$ cat src/rtl/wb_arbiter2_if.sv
// -----------------------------------------------------------------------------
// wb_arbiter2_if
//   Single-master/single-slave Wishbone bundle used on every side of the
//   two-master arbiter (one instance per master port, one for the slave bus).
//
//   Signals (direction given from the bus master's point of view):
//     adr    out  ADR_W  address
//     dat_w  out  DAT_W  write data (master -> slave)
//     we     out  1      write enable
//     sel    out  1      byte select (single lane)
//     stb    out  1      strobe
//     cyc    out  1      bus cycle
//     dat_r  in   DAT_W  read data (slave -> master)
//     ack    in   1      transfer acknowledge
//     err    in   1      watchdog error (only generated by the arbiter)
//
//   Modports:
//     master - the initiator view. err is absent because the downstream slave
//              bus carries no error line; only the arbiter raises err.
//     slave  - the target view. The arbiter presents this modport to each
//              upstream master and drives err back to it.
// -----------------------------------------------------------------------------
interface wb_arbiter2_if #(
  parameter int ADR_W = 36,
  parameter int DAT_W = 32
);
  logic [ADR_W-1:0] adr;
  logic [DAT_W-1:0] dat_w;
  logic [DAT_W-1:0] dat_r;
  logic             we;
  logic             sel;
  logic             stb;
  logic             cyc;
  logic             ack;
  logic             err;

  modport master (
    output adr, dat_w, we, sel, stb, cyc,
    input  dat_r, ack
  );

  modport slave (
    input  adr, dat_w, we, sel, stb, cyc,
    output dat_r, ack, err
  );
endinterface

$ cat src/rtl/wb_arbiter2.sv
// -----------------------------------------------------------------------------
// wb_arbiter2
//   Two-master Wishbone arbiter. Shares one slave bus between the LIMB(EC)
//   bridge (m0) and a second master (m1, e.g. DMA). Grants are round-robin on
//   ties, held for the whole cyc of the owner (no preemption), and a watchdog
//   ends a stalled transfer with a one-cycle err pulse to the owner instead of
//   letting the bus hang.
//
//   Ports:
//     clk    in   system clock, rising edge
//     reset  in   asynchronous, active-low reset
//     m0     slave modport   upstream master 0 (wins the first tie after reset)
//     m1     slave modport   upstream master 1
//     s      master modport  downstream slave bus
//
//   Parameters:
//     ADR_W    address width
//     DAT_W    data width
//     TIMEOUT  unacked strobe cycles before err; 1..255
// -----------------------------------------------------------------------------
module wb_arbiter2 #(
  parameter int ADR_W   = 36,
  parameter int DAT_W   = 32,
  parameter int TIMEOUT = 255
) (
  input  logic          clk,
  input  logic          reset,
  wb_arbiter2_if.slave  m0,
  wb_arbiter2_if.slave  m1,
  wb_arbiter2_if.master s
);

  typedef enum logic [1:0] {
    OWN_NONE = 2'd0,
    OWN_M0   = 2'd1,
    OWN_M1   = 2'd2
  } owner_e;

  // The watchdog fires while wd holds TIMEOUT-1, i.e. on the TIMEOUT-th
  // consecutive unacked strobe cycle (first strobe cycle sees wd = 0).
  localparam logic [7:0] WD_LAST = 8'(TIMEOUT - 1);

  owner_e           owner, owner_nxt;
  logic             last, last_nxt;   // most recent grant: 0 = m0, 1 = m1
  logic [7:0]       wd, wd_nxt;

  logic [ADR_W-1:0] own_adr;
  logic [DAT_W-1:0] own_dat;
  logic             own_we;
  logic             own_sel;
  logic             own_stb;
  logic             own_cyc;
  logic             wd_fire;

  // ---------------------------------------------------------------------------
  // Owner view: the selected master's request lines, all zero when idle.
  // ---------------------------------------------------------------------------
  // NOTE: every always_comb output gets a default before the case so no path
  // leaves it unassigned; a missing default would infer a latch.
  always_comb begin
    own_adr = '0;
    own_dat = '0;
    own_we  = 1'b0;
    own_sel = 1'b0;
    own_stb = 1'b0;
    own_cyc = 1'b0;
    case (owner)
      OWN_M0: begin
        own_adr = m0.adr;
        own_dat = m0.dat_w;
        own_we  = m0.we;
        own_sel = m0.sel;
        own_stb = m0.stb;
        own_cyc = m0.cyc;
      end
      OWN_M1: begin
        own_adr = m1.adr;
        own_dat = m1.dat_w;
        own_we  = m1.we;
        own_sel = m1.sel;
        own_stb = m1.stb;
        own_cyc = m1.cyc;
      end
      default: ;
    endcase
  end

  // An ack in the same cycle always wins, so fire and ack are never both seen.
  assign wd_fire = (wd == WD_LAST) && !s.ack && own_stb;

  // ---------------------------------------------------------------------------
  // Arbitration: only re-evaluated when the bus is idle or the owner has
  // dropped cyc. Because the owner's cyc is already low in the cycle it is
  // released, the slave always sees at least one cycle with cyc low between
  // two owners.
  // ---------------------------------------------------------------------------
  always_comb begin
    owner_nxt = owner;
    last_nxt  = last;
    if (owner == OWN_NONE || !own_cyc) begin
      if (m0.cyc && m1.cyc) begin
        owner_nxt = last ? OWN_M0 : OWN_M1;
      end else if (m0.cyc) begin
        owner_nxt = OWN_M0;
      end else if (m1.cyc) begin
        owner_nxt = OWN_M1;
      end else begin
        owner_nxt = OWN_NONE;
      end
      if (owner_nxt != OWN_NONE) begin
        last_nxt = (owner_nxt == OWN_M1);
      end
    end
  end

  // ---------------------------------------------------------------------------
  // Watchdog: counts consecutive unacked strobe cycles of the current owner.
  // ---------------------------------------------------------------------------
  always_comb begin
    wd_nxt = wd;
    if (owner_nxt != owner || s.ack || !own_stb || wd_fire) begin
      wd_nxt = '0;
    end else if (own_cyc) begin
      wd_nxt = wd + 8'd1;
    end
  end

  // NOTE: state registers use non-blocking assignments so every flop samples
  // the pre-edge values regardless of statement order.
  always_ff @(posedge clk or negedge reset) begin
    if (!reset) begin
      owner <= OWN_NONE;
      last  <= 1'b1;
      wd    <= '0;
    end else begin
      owner <= owner_nxt;
      last  <= last_nxt;
      wd    <= wd_nxt;
    end
  end

  // ---------------------------------------------------------------------------
  // Slave bus and return paths. All are combinational on the registered owner,
  // so asserting reset clears them immediately through owner = NONE.
  // ---------------------------------------------------------------------------
  assign s.adr   = own_adr;
  assign s.dat_w = own_dat;
  assign s.we    = own_we;
  assign s.sel   = own_sel;
  assign s.stb   = own_stb & ~wd_fire;
  assign s.cyc   = own_cyc;

  // Read data fans out to both masters; it is held at zero while the bus is
  // idle so every output is quiet in reset.
  assign m0.dat_r = (owner == OWN_NONE) ? '0 : s.dat_r;
  assign m1.dat_r = (owner == OWN_NONE) ? '0 : s.dat_r;

  assign m0.ack = s.ack   & (owner == OWN_M0);
  assign m1.ack = s.ack   & (owner == OWN_M1);
  assign m0.err = wd_fire & (owner == OWN_M0);
  assign m1.err = wd_fire & (owner == OWN_M1);

endmodule

$ cat src/flat_wrapper.sv
// flat-port wrapper written by rule: the top's interface ports become plain ports
module wb_arbiter2_flat 
#(
  parameter int ADR_W   = 36,
  parameter int DAT_W   = 32,
  parameter int TIMEOUT = 255
)
  (clk, reset, m0_adr, m0_dat_w, m0_we, m0_sel, m0_stb, m0_cyc, m0_dat_r, m0_ack, m0_err, m1_adr, m1_dat_w, m1_we, m1_sel, m1_stb, m1_cyc, m1_dat_r, m1_ack, m1_err, s_adr, s_dat_w, s_we, s_sel, s_stb, s_cyc, s_dat_r, s_ack);
  wb_arbiter2_if #(.ADR_W(ADR_W), .DAT_W(DAT_W)) m0_i ();
  wb_arbiter2_if #(.ADR_W(ADR_W), .DAT_W(DAT_W)) m1_i ();
  wb_arbiter2_if #(.ADR_W(ADR_W), .DAT_W(DAT_W)) s_i ();
  input  logic clk;
  input  logic reset;
  input wire logic [$bits(m0_i.adr)-1:0] m0_adr;
  input wire logic [$bits(m0_i.dat_w)-1:0] m0_dat_w;
  input wire logic [$bits(m0_i.we)-1:0] m0_we;
  input wire logic [$bits(m0_i.sel)-1:0] m0_sel;
  input wire logic [$bits(m0_i.stb)-1:0] m0_stb;
  input wire logic [$bits(m0_i.cyc)-1:0] m0_cyc;
  output wire logic [$bits(m0_i.dat_r)-1:0] m0_dat_r;
  output wire logic [$bits(m0_i.ack)-1:0] m0_ack;
  output wire logic [$bits(m0_i.err)-1:0] m0_err;
  input wire logic [$bits(m1_i.adr)-1:0] m1_adr;
  input wire logic [$bits(m1_i.dat_w)-1:0] m1_dat_w;
  input wire logic [$bits(m1_i.we)-1:0] m1_we;
  input wire logic [$bits(m1_i.sel)-1:0] m1_sel;
  input wire logic [$bits(m1_i.stb)-1:0] m1_stb;
  input wire logic [$bits(m1_i.cyc)-1:0] m1_cyc;
  output wire logic [$bits(m1_i.dat_r)-1:0] m1_dat_r;
  output wire logic [$bits(m1_i.ack)-1:0] m1_ack;
  output wire logic [$bits(m1_i.err)-1:0] m1_err;
  output wire logic [$bits(s_i.adr)-1:0] s_adr;
  output wire logic [$bits(s_i.dat_w)-1:0] s_dat_w;
  output wire logic [$bits(s_i.we)-1:0] s_we;
  output wire logic [$bits(s_i.sel)-1:0] s_sel;
  output wire logic [$bits(s_i.stb)-1:0] s_stb;
  output wire logic [$bits(s_i.cyc)-1:0] s_cyc;
  input wire logic [$bits(s_i.dat_r)-1:0] s_dat_r;
  input wire logic [$bits(s_i.ack)-1:0] s_ack;
  assign m0_i.adr = m0_adr;
  assign m0_i.dat_w = m0_dat_w;
  assign m0_i.we = m0_we;
  assign m0_i.sel = m0_sel;
  assign m0_i.stb = m0_stb;
  assign m0_i.cyc = m0_cyc;
  assign m0_dat_r = m0_i.dat_r;
  assign m0_ack = m0_i.ack;
  assign m0_err = m0_i.err;
  assign m1_i.adr = m1_adr;
  assign m1_i.dat_w = m1_dat_w;
  assign m1_i.we = m1_we;
  assign m1_i.sel = m1_sel;
  assign m1_i.stb = m1_stb;
  assign m1_i.cyc = m1_cyc;
  assign m1_dat_r = m1_i.dat_r;
  assign m1_ack = m1_i.ack;
  assign m1_err = m1_i.err;
  assign s_adr = s_i.adr;
  assign s_dat_w = s_i.dat_w;
  assign s_we = s_i.we;
  assign s_sel = s_i.sel;
  assign s_stb = s_i.stb;
  assign s_cyc = s_i.cyc;
  assign s_i.dat_r = s_dat_r;
  assign s_i.ack = s_ack;
  wb_arbiter2 #(.ADR_W(ADR_W), .DAT_W(DAT_W), .TIMEOUT(TIMEOUT)) u_core (.clk(clk), .reset(reset), .m0(m0_i), .m1(m1_i), .s(s_i));
endmodule
$ cat config.mk
export PLATFORM = asap7
export DESIGN_NAME = wb_arbiter2_flat
export DESIGN_NICKNAME = d
export VERILOG_FILES = /design/src/rtl/wb_arbiter2_if.sv /design/src/rtl/wb_arbiter2.sv /design/src/flat_wrapper.sv
export SDC_FILE = /design/constraint.sdc
export NUM_CORES = 1
export LEC_CHECK = 0
export BUFFER_PORTS_ARGS = -buffer_cell BUFx3_ASAP7_75t_R
export CORE_ASPECT_RATIO = 1.5
export CORE_MARGIN = 1
export CORE_UTILIZATION = 34
export CORNER = BC
export DETAILED_ROUTE_END_ITERATION = 10
export PLACE_DENSITY = 0.91
export SKIP_LAST_GASP = 1
export SLEW_MARGIN = 25
export SYNTH_ARGS = -nofsm -noshare
export SYNTH_HDL_FRONTEND = slang
export SYNTH_SLANG_ARGS = --single-unit
$ cat constraint.sdc
# times in ps, capacitances in fF
create_clock -name clk -period 470 [get_ports clk]
set_clock_uncertainty 15 [all_clocks]
set_input_delay 0 -clock clk [delete_from_list [all_inputs] [get_ports clk]]
set_output_delay 0 -clock clk [all_outputs]
set_load 10 [all_outputs]
Yosys cells after proc, flatten, opt, wreduce, memory -nomap -nowiden
Cells that the tools add are included.

operators by class
  reduce and logical (&&, ||, !) cells = 14
  $lt $le $gt $ge = 0
  add/sub/neg operators = 1
  multipliers = 0
  bitwise operators = 6
  multiplexer cells = 15
  divide/modulo/power cells = 0
  shift operators = 0
  eq/ne operators = 5

operator list
  kind                                                                   number
  36-bit case mux with 2 select lines                                    1
  32-bit case mux with 2 select lines                                    1
  32-bit 2-to-1 mux                                                      1
  8-bit 2-to-1 mux                                                       2
  2-bit 2-to-1 mux                                                       6
  8-bit by 1-bit adder with 8-bit output, second input constant          1
  8-bit equality test, second input constant                             1
  1-bit case mux with 2 select lines                                     4
  1-bit AND                                                              5
  2-bit equality test, second input constant                             2
  1-bit logical OR                                                       4
  2-bit nonzero test                                                     2
  1-bit logical AND                                                      3
  1-bit zero test                                                        3
  2-bit by 1-bit equality test with 1-bit output, second input constant  1
  2-bit zero test                                                        1
  2-bit inequality test                                                  1
  2-bit AND reduction                                                    1
  1-bit inverter                                                         1

word-level totals
  output and inout bits = 140
  memory bits (writable) = 0
  memories kept = 0
  register bits = 11
  memory bits (read-only) = 0
  latch bits = 0
  word-level logic and storage cells = 44

Longest topological paths before layout
Gate-level depths: netlist of run 1.

  depth after elaboration = 11
  gate-level depth with buffers = 6
  mapped depth without buffers = 4

Worst setup path before layout of run 1
No wires, ideal clock.

  path kind = reg2reg
  start point = reg u_core.wd[1]
  end point = reg u_core.wd[7]
  buffers on the path = 0
  required time = 440.2 ps
  library setup time = 14.8 ps
  slack = 275.5 ps
  cell stages (with the launch flop) = 5
  data arrival time = 164.7 ps
  path through = DFFASRHQNx1 OR5x1 OR3x1 XOR2x2 AND3x2

between the ends
  cells in the longest elaborated chain, start to end = 5

ends and longest elaborated chain
  element                                                                                         RTL line            source
  from (decl)                                                                                     wb_arbiter2.sv:45   logic [7:0] wd, wd_nxt;
  from (signal assigned)                                                                          wb_arbiter2.sv:138  wd <= wd_nxt;
  parallel branches: the longest is 4 deep, another holds 8-bit by 1-bit adder with 8-bit output  n/a
  8-bit 2-to-1 mux *                                                                              wb_arbiter2.sv:121  if (owner_nxt != owner || s.ack || !own_stb || wd_fire) begin
  net u_core.wd_nxt[7]                                                                            wb_arbiter2.sv:45

Mark *: on every way through the listed nets, which the timed path passes. The select of a mux whose other input is x is not followed.
A chain may end at the register's enable or synchronous reset.

Worst setup path in the final report of run 1
  start point = reg u_core.owner[0]
  end point = out s_dat_w[18]

between the ends
  cells in the longest elaborated chain, start to end = 2

ends and longest elaborated chain
  element                                                                                       RTL line            source
  from (decl)                                                                                   wb_arbiter2.sv:43   owner_e owner, owner_nxt;
  from (signal assigned)                                                                        wb_arbiter2.sv:136  owner <= owner_nxt;
  2-bit equality test / 2-bit by 1-bit equality test with 1-bit output (equally long branches)  wb_arbiter2.sv:67   case (owner)
  32-bit case mux with 2 select lines *                                                         wb_arbiter2.sv:67
  to (decl)                                                                                     flat_wrapper.sv:33  output wire logic [$bits(s_i.dat_w)-1:0] s_dat_w;

Every way passes the cells marked *; elsewhere a longest branch is shown, timed or not.

==> results of run 1 <==
worst reg2reg max path: stages, from the launching register on:
cell and delay (ps):
DFFASRHQNx1 61, INVx1 21, AND2x2 69, NOR3x1 35, OAI22x1 14
cells in the mapped netlist, drive strengths merged:
cell,count
NAND2,4
XOR2,3
MAJ,1
AO22,71
TIEHI,1
NOR3,1
OA21,1
AND3,9
AOI21,1
NOR2,1
AND4,6
DFFASRHQN,11
OR2,2
AND2,39
INV,6
BUF,53
OR4,2
OR5,1
OAI21,2
OR3,4
OAI22,1
registers in the layout, indices dropped and copies added (netlist names):
register	count
u_core.owner	2
u_core.wd	8
u_core.last	1
area by class of cell:
type / count / area share
repair buffers: 331 / 0.541
multi-input cells: 149 / 0.320
flip-flops and latches: 11 / 0.0784
well taps: 76 / 0.0416
tie cells: 11 / 0.00904
clock buffers: 4 / 0.00548
inverters: 6 / 0.00521
layer usage:
layer | wire length (um) | vias up | share of wire
M1 | - | 1354 | -
M2 | 349 | 1689 | 0.26
M3 | 546 | 425 | 0.41
M4 | 280 | 186 | 0.21
M5 | 168 | 0 | 0.12
M6 | 0 | 0 | 0
M7 | 0 | - | 0
final timing paths:
path                                             end  slack (ps)  cells after the start
setup / recovery                         s_dat_w[18]         199                      4
hold / removal               u_core.last$_DFFE_PN1P_           4                      6
setup reg to reg             u_core.last$_DFFE_PN1P_         243                      4
hold reg to reg              u_core.last$_DFFE_PN1P_          30                      1
max in group asynchronous    u_core.last$_DFFE_PN1P_         401                      6
min in group asynchronous  u_core.owner[0]$_DFF_PN0_          12                      6
kinds of logic after synthesis:
kind of cell,after synthesis
and+or+nand+nor,69
xor gates and xnor gates,3
buffers and inverters,59
other,1
DFF,11
adders and majority gates,1
AOI/OAI and AO/OA,76
power by group through the flow:
stage | Clock (uW) | Sequential [uW] | Combinational [uW]
after floorplan | 0 | 27.8 | 303
after global placement | 0 | 30.0 | 425
after detailed placement | 0 | 30.1 | 426
after CTS | 23.2 | 29.5 | 430
after global routing | 24.3 | 29.7 | 438
final | 22.8 | 29.6 | 429
metrics by stage:
step | worst slack, ps | cells
after floorplan | 275 | 230
after global placement | 246 | 571
after detailed placement | 242 | 571
after CTS | 208 | 588
after global routing | 186 | 588
final | 199 | 588
timing repair:
action / 4_1_cts / 5_1_grt
setup buffers: 0 / 0
hold buffers: 13 / 0
gates resized for setup: 0 / 0
endpoints found under the hold margin: 22 / 0
==> results.yml, run 1 <==
critical_path:
  endpoint_kind: "output port"
  crit_required_ps: 455
  critPathKind: "flop to output port"
  r2r_start: "u_core.owner[0]$_DFF_PN0_"
  cp_top_family: "simple AND/OR/NAND/NOR gates"
  crit_arrival_ps: 256
  critPathBufInv: 2
  start_kind: "flop"
  path_cells: "INVx1, AND2x2, AO22x1, BUFx3"
  slowest_delay_ps: 69
  worst_path_max_delay_cell: "AND2x2"
  critPathMaxFanout: 72
  crit_start: "u_core.owner[0]$_DFF_PN0_"
grt:
  busiest_layer: "M3"
  use_m2: 0.229
  grt_usage: 0.135
  overflow: 0
  grtUsagem4: 0.113
  grt_pass1_wl_um: 1920
  grt_pass1_vias: 3575
  grt_max_degree: 73
  grt_util_m3: 0.238
yosys:
  synth_comb_area_leader: "compound AO/OA/AOI/OAI gates"
  synth.cell_area_um2: 25.5
  synth.yosys.seq_area_share: 0.164
  ys_warn_count: 1
  synth_compound_area_frac: 0.389
  synth_top_area_cell: "AO22x1"
  avgSynthCellArea_um2: 0.116
  synth.area.top_cells: "AO22x1 37%, DFFASRHQNx1 16%, BUFx2 14%"
  syn_inst: 220
  synth_top_area_share: 0.366
  synth.distinct_cells: 27
  synthAdderAreaFrac: 0.00515
  synth_xor_area_frac: 0.0189
  synth-seq-cells: 11
  synth-simple-area-share: 0.255
placed_design:
  placed_area_um2: 52.0
  gp_congestion: 0.627
  hpwl_um: 1190
  portBuffers: 318
routing:
  wirelength_um: 1350
  postRouteAntennaNets: 0
  wl_per_cell_um: 2.29
  dr.pass1.iters: 3
  drc: 0
  drtIter0Drc: 31
  vias_per_cell: 6.21
  routed-via-count: 3654
pwr:
  p_sw_frac: 0.606
  peakVddDrop_mv: 1.85
  p_sw_uw: 292
  internal-power_uw: 190
  p_per_area_nw_per_um2: 9040
  combPwrFrac: 0.891
  pwr-share-clk: 0.047
  p_leak_uw: 0.0331
  p_total_uw: 481
  seq_power_share: 0.061
clock_network:
  root_buffer: "BUFx2"
  clkSinkCount: 11
  cts.path.max_buffers: 2
  clk_latency_ps: 29
  cts_tree: "built"
  clk_pin_slew_ps: 15
  cts_made_buffers: 3
  h-tree-depth: 1
outcome:
  status: "complete, no violations"
floorplan:
  die_h_um: 12.6
  dieArea_um2: 114
  rows: 38
  coreArea_um2: 72.0
  initial_utilization: 0.354
  ios: 319
  chipWidth_um: 9.07
sta:
  fmax_mhz: 3690
  slew_viol_final: 0
  whs_ps: 3.68
  hold_viol: 0
  fin_crit_sh: 0.576
  slew-limit-headroom: 0.519
  worst_pin_slew_ps: 154
  grt_setup_unrepaired: "false"
  setup_viol: 0
  post-route-min-period_ps: 271
  setup_tns_ps: 0
finish:
  area_growth_pct: 109
  finish.instance_area_um2: 53.2
  fillers: 376
  multiInputGateArea_um2: 17.0
  seq_area_um2: 4.17
  final_util: 0.739
  drive_gt1_frac: 0.764
  final_cell_mix: "318 x BUFx3, 71 x AO22x1, 39 x AND2x2"
  final_common_cell: "BUFx3"
  final_nets: 692
  num_antenna_cells: 0
job:
  maxCapViolCount: 0
hold_path:
  hp-class: "input port to flop"
  hold_start: "m0_cyc"
Note: power is estimated with default switching activity, not from simulation.
==> inputs of run 2 (changes only) <==
--- a/config.mk
+++ b/config.mk
@@ -8,10 +8,10 @@
 export BUFFER_PORTS_ARGS = -buffer_cell BUFx3_ASAP7_75t_R
 export CORE_ASPECT_RATIO = 1.5
 export CORE_MARGIN = 1
-export CORE_UTILIZATION = 34
+export CORE_UTILIZATION = 28
 export CORNER = BC
 export DETAILED_ROUTE_END_ITERATION = 10
-export PLACE_DENSITY = 0.91
+export PLACE_DENSITY = 0.81
 export SKIP_LAST_GASP = 1
 export SLEW_MARGIN = 25
 export SYNTH_ARGS = -nofsm -noshare
==> constraint.sdc (replaced) <==
# times in ps, capacitances in fF
create_clock -name clk -period 240 [get_ports clk]
set_clock_uncertainty 15 [all_clocks]
set_input_delay 0 -clock clk [delete_from_list [all_inputs] [get_ports clk]]
set_output_delay 0 -clock clk [all_outputs]
set_load 10 [all_outputs]
==> run 2 against run 1 <==
Against the previous run: hold slack improved by 1.7 ps; largest power group unchanged; critical path type unchanged; wire length increased by 12%; worst setup slack got worse by 190 ps; power increased by 110%; global-route usage decreased by 0.62 points; clock-buffer cell count unchanged; first-iteration DRC count increased by 90%.
==> results.yml, run 2 (synthesized netlist as in run 1, its figures left out) <==
clock_network:
  cts_setup_buffers: 0
  clk_pin_slew_ps: 12
  clkSinkCount: 11
  clk_latency_ps: 36
  root_buffer: "BUFx4"
  cts_made_buffers: 3
  cts.path.max_buffers: 2
  h-tree-depth: 1
  cts_tree: "built"
finish:
  final_util: 0.626
  multiInputGateArea_um2: 17.1
  fillers: 472
  area_growth_pct: 115
  final_nets: 702
  seq_area_um2: 4.17
  top_regs: "u_core.wd x8, u_core.owner x2, u_core.last x1"
  largest_reg_flops: 8
  final_common_cell: "BUFx3"
  drive_gt1_frac: 0.770
  final_cell_mix: "321 x BUFx3, 71 x AO22x1, 38 x AND2x2"
  regMostFlops: "u_core.wd"
  num_antenna_cells: 0
sta:
  hold_viol: 0
  worst_pin_slew_ps: 56.0
  slew_viol_final: 0
  fin_crit_sh: 0.980
  setup_viol: 0
  post-route-min-period_ps: 235
  setup_slack_ps: 4.85
  slew-limit-headroom: 0.825
  fmax_mhz: 4250
routing:
  wirelength_um: 1500
  postRouteAntennaNets: 0
  wl_per_cell_um: 2.48
  drc: 0
  drtIter0Drc: 59
  vias_per_cell: 6.29
  route.m4.wl_um: 306
  wl_m3_um: 571
  dr.pass1.iters: 3
  routed-via-count: 3813
  wl_m2_um: 455
floorplan:
  coreArea_um2: 87.6
  initial_utilization: 0.291
  ios: 319
  dieArea_um2: 134
  die_h_um: 13.7
  rows: 42
  chipWidth_um: 9.79
grt:
  grt_pass1_vias: 3695
  overflow: 0
  grt_max_degree: 41
  grt_usage: 0.129
  grt_pass1_wl_um: 2160
critical_path:
  r2r.worst_path.cells: 4
  critPathKind: "flop to output port"
  r2r_setup_slack_ps: 38
  crit_arrival_ps: 220
  start_kind: "flop"
  crit_required_ps: 225
  r2r_start: "u_core.wd[1]$_DFF_PN0_"
  endpoint_kind: "output port"
  critPathMaxFanout: 40
  crit_start: "u_core.owner[0]$_DFF_PN0_"
  r2r_end: "u_core.wd[7]$_DFF_PN0_"
hold_path:
  hp-class: "input port to asynchronous set/reset pin"
pwr:
  peakVddDrop_mv: 5.37
  p_leak_uw: 0.0344
  p_per_area_nw_per_um2: 18200
job:
  maxCapViolCount: 0
placed_design:
  hpwl_um: 1330
  gp_congestion: 0.639
  dpl_worst_slack_ps: 39.6
  portBuffers: 318
outcome:
  status: "complete, no violations"
run 2: cell types whose count changed in the layout (fill, tap and decap cells not counted):
cell    previous run  this run
BUFx4              0         3
AND2x4             0         1
BUFx4f             0         2
AND2x2            39        38
INVx1              5         4
INVx2              1         2
BUFx3            318       321
BUFx6f             0         2
BUFx12             0         1
BUFx2             17        16
run 2: area by class of cell:
| cell class | instances | share of cell area |
|---|---|---|
| clock buffers | 4 | 0.00985 |
| inverters | 6 | 0.00532 |
| multi-input cells | 149 | 0.312 |
| flip-flops and latches | 11 | 0.0761 |
| well taps | 84 | 0.0447 |
| tie cells | 11 | 0.00878 |
| repair buffers | 341 | 0.544 |
run 2: repair_timing:
action	in CTS	in global routing
setup endpoints to repair	0	65
gates resized for setup	0	4
hold endpoints to repair	22	0
hold buffers	16	0
run 2: routing by layer:
layer / up-vias / GRT usage / share of wire
M3: 427 / 0.213 / 0.38
M6: 0 / 0 / 0
M4: 168 / 0.122 / 0.20
M5: 0 / 0.0821 / 0.11
M1: 1374 / - / -
M7: - / 0 / 0
M2: 1844 / 0.229 / 0.30
run 2: worst max path at each step:
stage	to	slack [ps]
after floorplan	u_core.wd[7]$_DFF_PN0_	45
after global placement	u_core.wd[7]$_DFF_PN0_	42
after detailed placement	u_core.wd[7]$_DFF_PN0_	40
after CTS	s_dat_w[6]	1
after global routing	s_dat_w[24]	-0.002
final	s_dat_w[24]	5
run 2: critical path, stage by stage (launching register included):
cell         delay [ps]
DFFASRHQNx1          63
INVx2                16
AND2x2               19
BUFx4f               23
AO22x1               27
BUFx3                21
run 2: stage by stage:
stage,std cells,cell area (um2),hold slack [ps],total power (uW),setup TNS (ps)
after floorplan,230,25.9,-40.8,649,0
after global placement,586,52.9,-10.6,903,0
after detailed placement,586,52.9,-10.6,906,0
after CTS,606,54.6,5.17,995,0
after global routing,606,54.8,7.24,1020,-0.00194
final,606,54.8,5.35,996,0
run 2: report_power, final:
group	internal, uW	switching, uW
Clock	57.7	25.5
Sequential	49.6	6.90
Combinational	305	551
Total	412	583
